`src/rtl/uart1_rx_pkg.sv`:
```
// Shared types and constants for the UART1 serial receiver.
package uart1_rx_pkg;

  // Receiver FSM states.
  typedef enum logic [2:0] {
    ST_IDLE      = 3'd0,
    ST_START     = 3'd1,
    ST_DATA      = 3'd2,
    ST_STOP      = 3'd3,
    ST_WAIT_IDLE = 3'd4
  } rx_state_e;

  // Level of an idle (marking) serial line.
  localparam logic UART_IDLE_LEVEL = 1'b1;

  localparam int unsigned DEFAULT_DATA_BITS    = 8;
  localparam int unsigned DEFAULT_CLKS_PER_BIT = 16;

  // Offset from the start-bit edge to its midpoint, in clk cycles.
  function automatic int unsigned half_period(input int unsigned clks_per_bit);
    return clks_per_bit / 2;
  endfunction

endpackage

```
`src/rtl/uart1_rx_if.sv`:
```
// Receiver-side bundle: serial line in, parallel byte and status out.
interface uart1_rx_if
  import uart1_rx_pkg::*;
#(
  parameter int unsigned DATA_BITS = DEFAULT_DATA_BITS
);

  logic                 serial_in;
  logic [DATA_BITS-1:0] rx_data;
  logic                 rx_valid;
  logic                 frame_err;
  logic                 busy;

  // Receiver drives the parallel side and listens to the line.
  modport master (
    input  serial_in,
    output rx_data,
    output rx_valid,
    output frame_err,
    output busy
  );

  // Line driver / parallel consumer.
  modport slave (
    output serial_in,
    input  rx_data,
    input  rx_valid,
    input  frame_err,
    input  busy
  );

endinterface

```
`src/rtl/uart1_rx_sync.sv`:
```
// Two-flop synchronizer for the asynchronous serial line; resets to idle level.
module uart1_rx_sync
  import uart1_rx_pkg::*;
(
  input  logic clk,
  input  logic rst,
  input  logic d,
  output logic q
);

  logic meta;

  // Two back-to-back flops; reset to the marking level so no false start.
  always_ff @(posedge clk or negedge rst) begin
    if (!rst) begin
      meta <= UART_IDLE_LEVEL;
      q    <= UART_IDLE_LEVEL;
    end else begin
      meta <= d;
      q    <= meta;
    end
  end

endmodule

```
`src/rtl/uart1_rx.sv`:
```
// UART1 8N1 receiver: mid-bit sampling, one-cycle valid / framing-error pulses.
module uart1_rx
  import uart1_rx_pkg::*;
#(
  parameter int unsigned CLKS_PER_BIT = DEFAULT_CLKS_PER_BIT,
  parameter int unsigned DATA_BITS    = DEFAULT_DATA_BITS
)(
  input  logic       clk,
  input  logic       rst,
  uart1_rx_if.master bus
);

  localparam int unsigned CNT_W = $clog2(CLKS_PER_BIT);
  localparam int unsigned BIT_W = $clog2(DATA_BITS + 1);
  localparam int unsigned HALF  = half_period(CLKS_PER_BIT);

  localparam logic [CNT_W-1:0] HALF_LAST = CNT_W'(HALF - 1);
  localparam logic [CNT_W-1:0] BIT_LAST  = CNT_W'(CLKS_PER_BIT - 1);
  localparam logic [BIT_W-1:0] DATA_LAST = BIT_W'(DATA_BITS - 1);

  logic rx_s;

  rx_state_e            state_q, state_d;
  logic [CNT_W-1:0]     clk_cnt_q, clk_cnt_d;
  logic [BIT_W-1:0]     bit_cnt_q, bit_cnt_d;
  logic [DATA_BITS-1:0] shift_q, shift_d;
  logic [DATA_BITS-1:0] rx_data_q, rx_data_d;
  logic                 rx_valid_q, rx_valid_d;
  logic                 frame_err_q, frame_err_d;
  logic                 busy_q, busy_d;

  logic half_hit;
  logic bit_hit;

  // Bring the serial line into the clk domain.
  uart1_rx_sync u_sync (
    .clk (clk),
    .rst (rst),
    .d   (bus.serial_in),
    .q   (rx_s)
  );

  assign half_hit = (clk_cnt_q == HALF_LAST);
  assign bit_hit  = (clk_cnt_q == BIT_LAST);

  // State register.
  always_ff @(posedge clk or negedge rst) begin
    if (!rst) begin
      state_q <= ST_IDLE;
    end else begin
      state_q <= state_d;
    end
  end

  // Next-state logic.
  always_comb begin
    state_d = state_q;
    case (state_q)
      ST_IDLE: begin
        if (rx_s != UART_IDLE_LEVEL) begin
          state_d = ST_START;
        end
      end
      ST_START: begin
        // A start bit that is high again at its midpoint was only a glitch.
        if (half_hit) begin
          state_d = (rx_s == UART_IDLE_LEVEL) ? ST_IDLE : ST_DATA;
        end
      end
      ST_DATA: begin
        if (bit_hit && (bit_cnt_q == DATA_LAST)) begin
          state_d = ST_STOP;
        end
      end
      ST_STOP: begin
        // Leave at the stop-bit midpoint so a back-to-back start is caught.
        if (bit_hit) begin
          state_d = (rx_s == UART_IDLE_LEVEL) ? ST_IDLE : ST_WAIT_IDLE;
        end
      end
      ST_WAIT_IDLE: begin
        // A broken frame or a break: wait for the line to mark again.
        if (rx_s == UART_IDLE_LEVEL) begin
          state_d = ST_IDLE;
        end
      end
      default: begin
        state_d = ST_IDLE;
      end
    endcase
  end

  // Output and datapath next values.
  always_comb begin
    clk_cnt_d   = clk_cnt_q;
    bit_cnt_d   = bit_cnt_q;
    shift_d     = shift_q;
    rx_data_d   = rx_data_q;
    rx_valid_d  = 1'b0;
    frame_err_d = 1'b0;
    busy_d      = (state_d != ST_IDLE);

    case (state_q)
      ST_IDLE: begin
        clk_cnt_d = '0;
        bit_cnt_d = '0;
      end
      ST_START: begin
        if (half_hit) begin
          clk_cnt_d = '0;
          bit_cnt_d = '0;
        end else begin
          clk_cnt_d = clk_cnt_q + CNT_W'(1);
        end
      end
      ST_DATA: begin
        if (bit_hit) begin
          // LSB arrives first, so shift right and insert at the MSB.
          shift_d   = {rx_s, shift_q[DATA_BITS-1:1]};
          bit_cnt_d = bit_cnt_q + BIT_W'(1);
          clk_cnt_d = '0;
        end else begin
          clk_cnt_d = clk_cnt_q + CNT_W'(1);
        end
      end
      ST_STOP: begin
        if (bit_hit) begin
          clk_cnt_d = '0;
          if (rx_s == UART_IDLE_LEVEL) begin
            rx_data_d  = shift_q;
            rx_valid_d = 1'b1;
          end else begin
            frame_err_d = 1'b1;
          end
        end else begin
          clk_cnt_d = clk_cnt_q + CNT_W'(1);
        end
      end
      ST_WAIT_IDLE: begin
        clk_cnt_d = '0;
      end
      default: begin
        clk_cnt_d = '0;
        bit_cnt_d = '0;
      end
    endcase
  end

  // Counters, shift register and registered outputs.
  always_ff @(posedge clk or negedge rst) begin
    if (!rst) begin
      clk_cnt_q   <= '0;
      bit_cnt_q   <= '0;
      shift_q     <= '0;
      rx_data_q   <= '0;
      rx_valid_q  <= 1'b0;
      frame_err_q <= 1'b0;
      busy_q      <= 1'b0;
    end else begin
      clk_cnt_q   <= clk_cnt_d;
      bit_cnt_q   <= bit_cnt_d;
      shift_q     <= shift_d;
      rx_data_q   <= rx_data_d;
      rx_valid_q  <= rx_valid_d;
      frame_err_q <= frame_err_d;
      busy_q      <= busy_d;
    end
  end

  assign bus.rx_data   = rx_data_q;
  assign bus.rx_valid  = rx_valid_q;
  assign bus.frame_err = frame_err_q;
  assign bus.busy      = busy_q;

endmodule

```
`src/flat_wrapper.sv`:
```
// flat-port wrapper written by rule: the top's interface ports become plain ports
module uart1_rx_flat import uart1_rx_pkg::*;
#(
  parameter int unsigned CLKS_PER_BIT = DEFAULT_CLKS_PER_BIT,
  parameter int unsigned DATA_BITS    = DEFAULT_DATA_BITS
)
  (clk, rst, bus_serial_in, bus_rx_data, bus_rx_valid, bus_frame_err, bus_busy);
  uart1_rx_if #(.DATA_BITS(DATA_BITS)) bus_i ();
  input  logic clk;
  input  logic rst;
  input wire logic [$bits(bus_i.serial_in)-1:0] bus_serial_in;
  output wire logic [$bits(bus_i.rx_data)-1:0] bus_rx_data;
  output wire logic [$bits(bus_i.rx_valid)-1:0] bus_rx_valid;
  output wire logic [$bits(bus_i.frame_err)-1:0] bus_frame_err;
  output wire logic [$bits(bus_i.busy)-1:0] bus_busy;
  assign bus_i.serial_in = bus_serial_in;
  assign bus_rx_data = bus_i.rx_data;
  assign bus_rx_valid = bus_i.rx_valid;
  assign bus_frame_err = bus_i.frame_err;
  assign bus_busy = bus_i.busy;
  uart1_rx #(.CLKS_PER_BIT(CLKS_PER_BIT), .DATA_BITS(DATA_BITS)) u_core (.clk(clk), .rst(rst), .bus(bus_i));
endmodule
```
`config.mk`:
```
export PLATFORM = ihp-sg13g2
export DESIGN_NAME = uart1_rx_flat
export DESIGN_NICKNAME = d
export VERILOG_FILES = /design/src/rtl/uart1_rx_pkg.sv /design/src/rtl/uart1_rx_if.sv /design/src/rtl/uart1_rx_sync.sv /design/src/rtl/uart1_rx.sv /design/src/flat_wrapper.sv
export SDC_FILE = /design/constraint.sdc
export NUM_CORES = 1
export LEC_CHECK = 0
export BUFFER_PORTS_ARGS = -buffer_cell sg13g2_buf_4
export CAP_MARGIN = 20
export CORE_MARGIN = 20
export CORE_UTILIZATION = 44
export CTS_CLUSTER_DIAMETER = 200
export DETAILED_ROUTE_END_ITERATION = 6
export GPL_TIMING_DRIVEN = 0
export PLACE_DENSITY = 0.67
export SLEW_MARGIN = 10
export SYNTH_ARGS = -nofsm -noshare
export SYNTH_HDL_FRONTEND = slang
export SYNTH_HIERARCHICAL = 1
export SYNTH_SLANG_ARGS = --single-unit
```
`constraint.sdc`:
```
create_clock -name clk -period 2.46 [get_ports clk]
set_input_delay 0 -clock clk [delete_from_list [all_inputs] [get_ports clk]]
set_output_delay 0 -clock clk [all_outputs]
set_load 0.1 [all_outputs]
```
# Word-level counts from Yosys, hierarchy flattened
# Cells that the tools add are included.
# op_classes
n_mux	20
n_addsub	2
bitwise	1
n_eq_ne	9
reduce_logical	8
# op_table
cell	n
$mux W3	6
$mux W4	4
$pmux W3 S5	1
$pmux W4 S3	1
$add A4 B1 Y4 const B	2
$eq A4 B3 Y1 const B	2
$pmux W4 S2	1
$eq A3 B2 Y1 const B	2
$mux W1	6
$reduce_and A3 Y1	2
$eq A4 B4 Y1 const B	1
$ne A2 B1 Y1 const B	2
$reduce_or A2 Y1	2
$eq A3 B1 Y1 const B	1
$eq A3 B3 Y1 const B	1
$logic_not A3 Y1	1
$reduce_bool A3 Y1	1
$mux W2	1
$reduce_and A2 Y1	1
$logic_and A1 B1 Y1	1
$not A1 Y1	1
# totals
reg_bits	32
inputBits	3
output_inout_bits	11
elab_cells	50

# Logic depth before layout (Yosys ltp)
# Gate-level depths: netlist (run 1).
# logic_depth
word_depth	5
ltp_mapped	6
depth_no_buf	5

# By module
# Netlist (run 1), hierarchy kept.
# by_module_without_submodules
mod	cells_each	area_each_um2	seq_area_each_um2	n_inst
uart1_rx	112	2436.7	1469.7	1
uart1_rx_sync	4	112.5	98.0	1

# Least setup slack after synthesis (run 1)
# No wires, ideal clock.
# synth_path
path_type	register to register
from	register u_core.clk_cnt_q[2]
to	register u_core.rx_data_q[0] (netlist: u_core/bus.rx_data[0])
setup_ns	0.126
path_stages_with_launch	6
n_path_buf	1
arrival_ns	0.861
required_ns	2.334
setup_slack_ns	1.473
synth_period_minus_slack_ns	0.987
path_cell_list	dfrbpq_1 nand4_1 nor3_2 and2_1 buf_8 mux2_1
# synth_between
elab_chain_len	2
# synth_rtl
item	line_no	rtl
start, declared	uart1_rx.sv:24	logic [CNT_W-1:0] clk_cnt_q, clk_cnt_d;
start signal, assigned	uart1_rx.sv:160	clk_cnt_q <= clk_cnt_d;
$eq A4 B4 Y1	uart1_rx.sv:44	assign bit_hit = (clk_cnt_q == BIT_LAST);
$reduce_and A3 Y1 (no source line)	n/a	
end signal, assigned	uart1_rx.sv:163	rx_data_q <= rx_data_d;
end, declared	uart1_rx.sv:27	logic [DATA_BITS-1:0] rx_data_q, rx_data_d;
# No other way between the ends.
# A chain may end at the register's enable or synchronous reset.

# Worst setup path after layout (run 1)
# layout_path
from	register u_core.state_q[2]
to	register u_core.rx_data_q[7] (netlist: u_core/bus.rx_data[7])
# layout_between
elab_chain_len	2
# layout_rtl
item	line_no	rtl
start, declared	uart1_rx.sv:23	rx_state_e state_q, state_d;
start signal, assigned	uart1_rx.sv:51	state_q <= state_d;
$eq A3 B2 Y1	uart1_rx.sv:103	case (state_q)
$reduce_and A3 Y1 (no source line)	n/a	
# No other way between the ends.

==> results.toml, run 1 <==
[cells_and_area]
final_nets = 153
syn_to_final_growth_pct = 15.73
multi_input_area_sq_um = 843.7
drive_gt1_share_pct = 20.95
utilization_pct = 54.16
n_antenna_cell = 0
fill_cells = 292
instances_no_fill = 148
seq_area_sq_um = 1568

[logic_synthesis]
syn_area_per_cell_sq_um = 21.98
yosysWarningCount = 5
synth_top_area_share_pct = 61.50
ys_seq_elements = 32
syn_area_sq_um = 2549
ys_types = 26
synthTopCellsByArea = "dfrbpq_1, mux2_1, buf_8"
syn-num-nets = 119
synth_top_area_cell = "dfrbpq_1"
ys_seq_area_share_pct = 61.50
synthCells = 116

[flow_run]
maxCapViolCount = 0

[sta]
fmax_mhz = 696.7
rsz0062_at_grt = "false"
drv_fanout = 0
worst_slew_pin_slew_ns = 0.2298
slew_headroom_pct = 90.83
finalCriticalPeriod_ns = 1.435
final_hold_viol_count = 0
period_share_pct = 58.34
clock_skew_ns = 0.003978
fin_tns_setup_ns = 0
finalSetupViolations = 0
slew_viol_final = 0

[die]
fp.dieH_um = 116.1
rows = 19
num_tap_cells = 0
die_area_sq_um = 13480
start_util_pct = 46.80
core_region_area_sq_um = 5447
die_x_um = 116.1
io_pins = 14

[critical_path]
path_cells = "buf_8, buf_1, nand2b_2, nor3_2, and2_1, buf_8, buf_1, mux2_1"
worstSetupPathType = "reg -> reg"
cp_max_fo = 8
crit_path_end = "u_core/bus.rx_data[7]$_DFFE_PN0P_"
cp.required_ns = 2.56
reg2reg_depth = 8
r2r-end = "u_core/bus.rx_data[7]$_DFFE_PN0P_"
crit_cells = 8
critPathArrivalTime_ns = 1.53
startpoint = "u_core/state_q[2]$_DFF_PN0_"
crit-reg2reg-launch = "u_core/state_q[2]$_DFF_PN0_"
slowest_delay_ns = 0.22
critPathBufInv = 4
cp_slowest_cell = "mux2_1"
rrSetupSlack_ns = 1.02
start_kind = "register"
cpLargestDelayFamily = "buffers and inverters"
end_kind = "register"

[global_routing]
antenna_found_initial = 0
grt_pass1_vias = 980
overflow = 0
grt_usage_pct = 4.048
grt_max_degree = 9
grt_pass1_wl_mm = 5.868

[drt]
route.metal3.wl_mm = 1.622
viasPerCell = 6.216
dr_wl_metal4_um = 119
wl_metal2_mm = 1.758
wire_per_inst_um = 23.65
firstDrtPassIters = 4
dr.first_iter.drc_count = 34
wl_mm = 3.500
antenna_left = 0
via_count = 920
drc = 0

[power]
p_leak_nw = 174.4
p_per_area_nw_per_um2 = 416.8
max-vdd-ir-drop_mv = 2.530

[hold_path]
min_path_type = "in -> async"

[placed_design]
dp_hpwl_mm = 2.581
port_buffers = 13
placedCellCount = 138
gp_congestion = 0.5222

[status]
outcome = "complete, no violations"

[clock_tree]
clkTransAtPathRegs_ns = 0.04
cts_buffer_depth = 2
htree_levels = 3
cts_buffers = 9
cts_resized = 0
insertion_delay_ns = 0.22
clock-sinks = 32
root_buffer = "buf_4"
cts_tree = "done"
## power by group
group	internal [W]	total, W	switching (W)
Clock	0.000133	0.000248	0.000115
Combinational	0.0000649	0.000168	0.000104
Sequential	0.000776	0.000813	0.0000370
Total	0.000974	0.00123	0.000255
## repair_timing
action	4_1_cts	5_1_grt
hold buffers	1	0
endpoints found under the hold margin	1	0
setup buffers	0	0
## cell families after synthesis
kind of cell / count (synthesis) / share of synthesized area (%)
AND/OR/NAND/NOR: 35 / 13.10
flip-flops: 32 / 61.50
multiplexers: 17 / 12.10
AO/OA/AOI/OAI: 16 / 6.759
buffers and inverters: 14 / 5.409
XOR/XNOR: 2 / 1.139
## worst min path at each step
stage / end / slack [ns] / cells past startpoint
after detailed placement: u_core/u_sync/meta$_DFF_PN1_ / 0.12 / 2
after floorplan: u_core/u_sync/meta$_DFF_PN1_ / 0.05 / 1
after CTS: u_core/shift_q[3]$_DFFE_PN0P_ / 0.13 / 2
after global routing: u_core/shift_q[3]$_DFFE_PN0P_ / 0.14 / 2
final: u_core/shift_q[3]$_DFFE_PN0P_ / 0.13 / 2
after global placement: u_core/u_sync/meta$_DFF_PN1_ / 0.12 / 2
## per-layer routing
layer	share of wire (%)	GRT usage, %	vias up
Metal4	3.4	0	0
Metal5	0	0	-
Metal1	-	-	494
Metal3	46	6.719	23
Metal2	50	9.842	403
## synth_stat cells
master and instances:
mux2_1 17, a221oi_1 1, buf_8 3, o21ai_1 5, and3_1 1, nor2b_1 2, nand2b_1 1, inv_1 8
nand2b_2 1, a21oi_1 3, a21o_1 5, a22oi_1 2, nor3_1 5, nor4_1 2, nand3_1 2, and2_1 5
nand4_1 2, xor2_1 1, buf_2 1, nor3_2 2, and4_1 1, dfrbpq_1 32, nor2_1 6, xnor2_1 1
inv_2 2, nand2_1 5
## layout by cell type (no fill, tap or decap), drive strengths merged, types with 2 or more instances in the layout
cell type,synthesis,final
buf,4,35
dfrbpq,32,32
mux2,17,17
inv,10,10
nor3,7,7
nor2,6,6
and2,5,5
o21ai,5,5
nand2,5,5
a21o,5,5
a21oi,3,3
nand3,2,2
nand4,2,2
nor2b,2,2
a22oi,2,2
nor4,2,2
nand2b,2,2
## sequential cells by signal, summed over array words and instances (netlist names)
name,count
u_core/bus.rx_valid,1
u_core/bus.busy,1
u_core/bit_cnt_q,4
u_core/state_q,3
u_core/bus.rx_data,8
u_core/u_sync/q,1
u_core/shift_q,8
u_core/u_sync/meta,1
u_core/bus.frame_err,1
u_core/clk_cnt_q,4
## through the flow
step           total power, W  hold slack [ns]  area (sq um)  setup slack (ns)
2_1_floorplan       0.0009386          0.04777          2549             1.473
3_3_place_gp        0.0009783           0.1203          2738             1.366
3_5_place_dp        0.0009882           0.1211          2803             1.011
4_1_cts              0.001239           0.1346          2950             1.003
5_1_grt              0.001278           0.1367          2950            0.9066
6_report             0.001230           0.1342          2950             1.025
## layout make-up
type	instances	share of cell area (%)
flip-flops and latches	32	53.14
multi-input cells	70	28.60
repair buffers	23	9.164
clock buffers	9	4.428
plain buffers	4	2.706
inverters	10	1.968
(Power assumes the default switching activity.)
==> run 2: changes to the inputs <==
Settings changed: ABC_AREA set to 1, PLACE_DENSITY 0.67 to 0.7.
Clock period 2.46 ns to 1.3 ns, I/O delays scaled along.
==> run 2 against run 1 <==
Sequential cell count is the same. Largest power group unchanged. Power grew 98%. Wire length grew 13%. Non-clock buffer count grew 4. Sequential power grew 91%. Clock power grew 89%. Synthesized area grew 2.6%. Setup slack lost 0.92 ns. Hold slack lost 0.0015 ns. First-iteration DRC count grew 100%.
==> results.toml, run 2 <==
[sta]
slew_viol_final = 0
finalCriticalPeriod_ns = 1.191
holdWs_ns = 0.1327
final_hold_viol_count = 0
worst_slew_pin_slew_ns = 0.2393
drv_fanout = 0
period_share_pct = 91.62
setup_ws_ns = 0.1089
clock_skew_ns = 0.004693
slew_headroom_pct = 90.46
fin_tns_setup_ns = 0
fmax_mhz = 839.6
finalSetupViolations = 0

[critical_path]
worstSetupPathType = "reg -> reg"
r2r-end = "u_core/bus.rx_data[2]$_DFFE_PN0P_"
crit-reg2reg-launch = "u_core/clk_cnt_q[0]$_DFF_PN0_"
end_kind = "register"
start_kind = "register"
cp.required_ns = 1.38
reg2reg_depth = 7
cp_max_fo = 8
rrSetupSlack_ns = 0.11
startpoint = "u_core/clk_cnt_q[0]$_DFF_PN0_"
crit_path_end = "u_core/bus.rx_data[2]$_DFFE_PN0P_"
critPathArrivalTime_ns = 1.27

[drt]
via_count = 1130
dr.first_iter.drc_count = 68
drc = 0
wire_per_inst_um = 20.21
antenna_left = 0
wl_mm = 3.940
firstDrtPassIters = 4
viasPerCell = 5.795

[global_routing]
overflow = 0
grt_pass1_vias = 1146
grt_pass1_wl_mm = 6.624
antenna_found_initial = 0
grt_usage_pct = 4.404
grt_max_degree = 9

[status]
outcome = "complete, no violations"

[cells_and_area]
final_common_cell = "nand2_1"
drive_gt1_share_pct = 19.49
fill_cells = 306
n_antenna_cell = 0
final_cell_area_sq_um = 3052
mostFrequentLayoutCells = "nand2_1, dfrbpq_1, buf_4"
syn_to_final_growth_pct = 16.72
final_nets = 200

[flow_run]
maxCapViolCount = 0

[die]
io_pins = 14
num_tap_cells = 0
core_region_area_sq_um = 5516
start_util_pct = 47.40
die_x_um = 117.1
fp.dieH_um = 117.1
rows = 19
die_area_sq_um = 13710

[placed_design]
port_buffers = 13
dp_hpwl_mm = 2.935
gp_congestion = 0.4723
dp_slack_ns = 0.1107
place_area_sq_um = 2854

[power]
max-vdd-ir-drop_mv = 4.233
p_leak_nw = 170.7
p_per_area_nw_per_um2 = 796.8
fin_total_pwr_w = 0.002432

[logic_synthesis]
yosysWarningCount = 5
synth.most_common_cell = "nand2_1"
synth_top_area_cell = "dfrbpq_1"
synth_common_cells = "nand2_1, dfrbpq_1, inv_1"
syn_area_sq_um = 2615
synthTopCellsByArea = "dfrbpq_1, nand2_1, o21ai_1"
ys_seq_area_share_pct = 59.96
syn_area_per_cell_sq_um = 16.55
ys_seq_elements = 32
synth_flop_cell = "dfrbpq_1"
syn-num-nets = 161
ys_types = 17
synth_top_area_share_pct = 59.96
synthCells = 158

[clock_tree]
cts_buffers = 9
cts_tree = "done"
htree_levels = 3
cts_resized = 0
insertion_delay_ns = 0.22
clock-sinks = 32
root_buffer = "buf_4"
cts_buffer_depth = 2
clkTransAtPathRegs_ns = 0.04

[hold_path]
min_path_type = "in -> async"
## run 2: cell count changes in the layout (fill, tap and decap cells not counted), sizes merged, moves of 7 or more
cell   before  now
inv        10   24
nand3       2    9
o21ai       5   17
mux2       17    0
nor2        6   15
nand2       5   40
## run 2: what timing repair did
action | CTS | global route
endpoints found under the hold margin | 1 | 0
endpoints found under the setup margin | 0 | 9
setup buffers | 0 | 7
hold buffers | 1 | 0
## run 2: logic make-up after synthesis
logic type	synth area share (%)
AO/OA/AOI/OAI	6.940
buffers and inverters	8.119
flip-flops	59.96
AND/OR/NAND/NOR	24.98
## run 2: power breakdown
part / internal [W] / switching, W
Combinational: 0.000140 / 0.000275
Clock: 0.000252 / 0.000216
Sequential: 0.00149 / 0.0000614
Total: 0.00188 / 0.000553
## run 2: worst min path at each step
stage	slack (ns)	start	cells past startpoint	endpoint
2_1_floorplan	0.05	bus_serial_in	1	u_core/u_sync/meta$_DFF_PN1_
3_3_place_gp	0.12	bus_serial_in	2	u_core/u_sync/meta$_DFF_PN1_
3_5_place_dp	0.12	bus_serial_in	2	u_core/u_sync/meta$_DFF_PN1_
4_1_cts	0.13	rst	2	u_core/clk_cnt_q[3]$_DFF_PN0_
5_1_grt	0.13	rst	2	u_core/clk_cnt_q[3]$_DFF_PN0_
6_report	0.13	rst	2	u_core/clk_cnt_q[3]$_DFF_PN0_
## run 2: cell type report
| class | instances | area (sq um) | share of cell area [%] |
|---|---|---|---|
| Buffer | 3 | 74.39 | 2.438 |
| Inverter | 24 | 137.9 | 4.518 |
| Sequential cell | 32 | 1568 | 51.37 |
| Multi-Input combinational cell | 99 | 834.6 | 27.35 |
| Timing Repair Buffer | 28 | 306.6 | 10.05 |
| Clock buffer | 9 | 130.6 | 4.281 |
## run 2: critical path, stage by stage (launching register included)
cell and delay, ns:
dfrbpq_1 0.21, nand2_2 0.09, nor3_2 0.18, nand3_1 0.11, buf_4 0.13, buf_16 0.08
buf_1 0.14, o21ai_1 0.12
## run 2: through the flow
step                      util (%)  std cells
final                        55.33        195
after global routing         55.33        195
after CTS                    54.41        188
after detailed placement     51.74        178
after global placement       50.82        171
after floorplan                  -        158
## run 2: metal layers
layer,up-vias,share of wire (%),routed length (um),GRT usage (%)
Metal2,505,52,2031,10.57
Metal1,596,-,-,-
Metal3,29,45,1758,7.219
Metal4,0,3.8,151,0.2754
Metal5,-,0,0,0
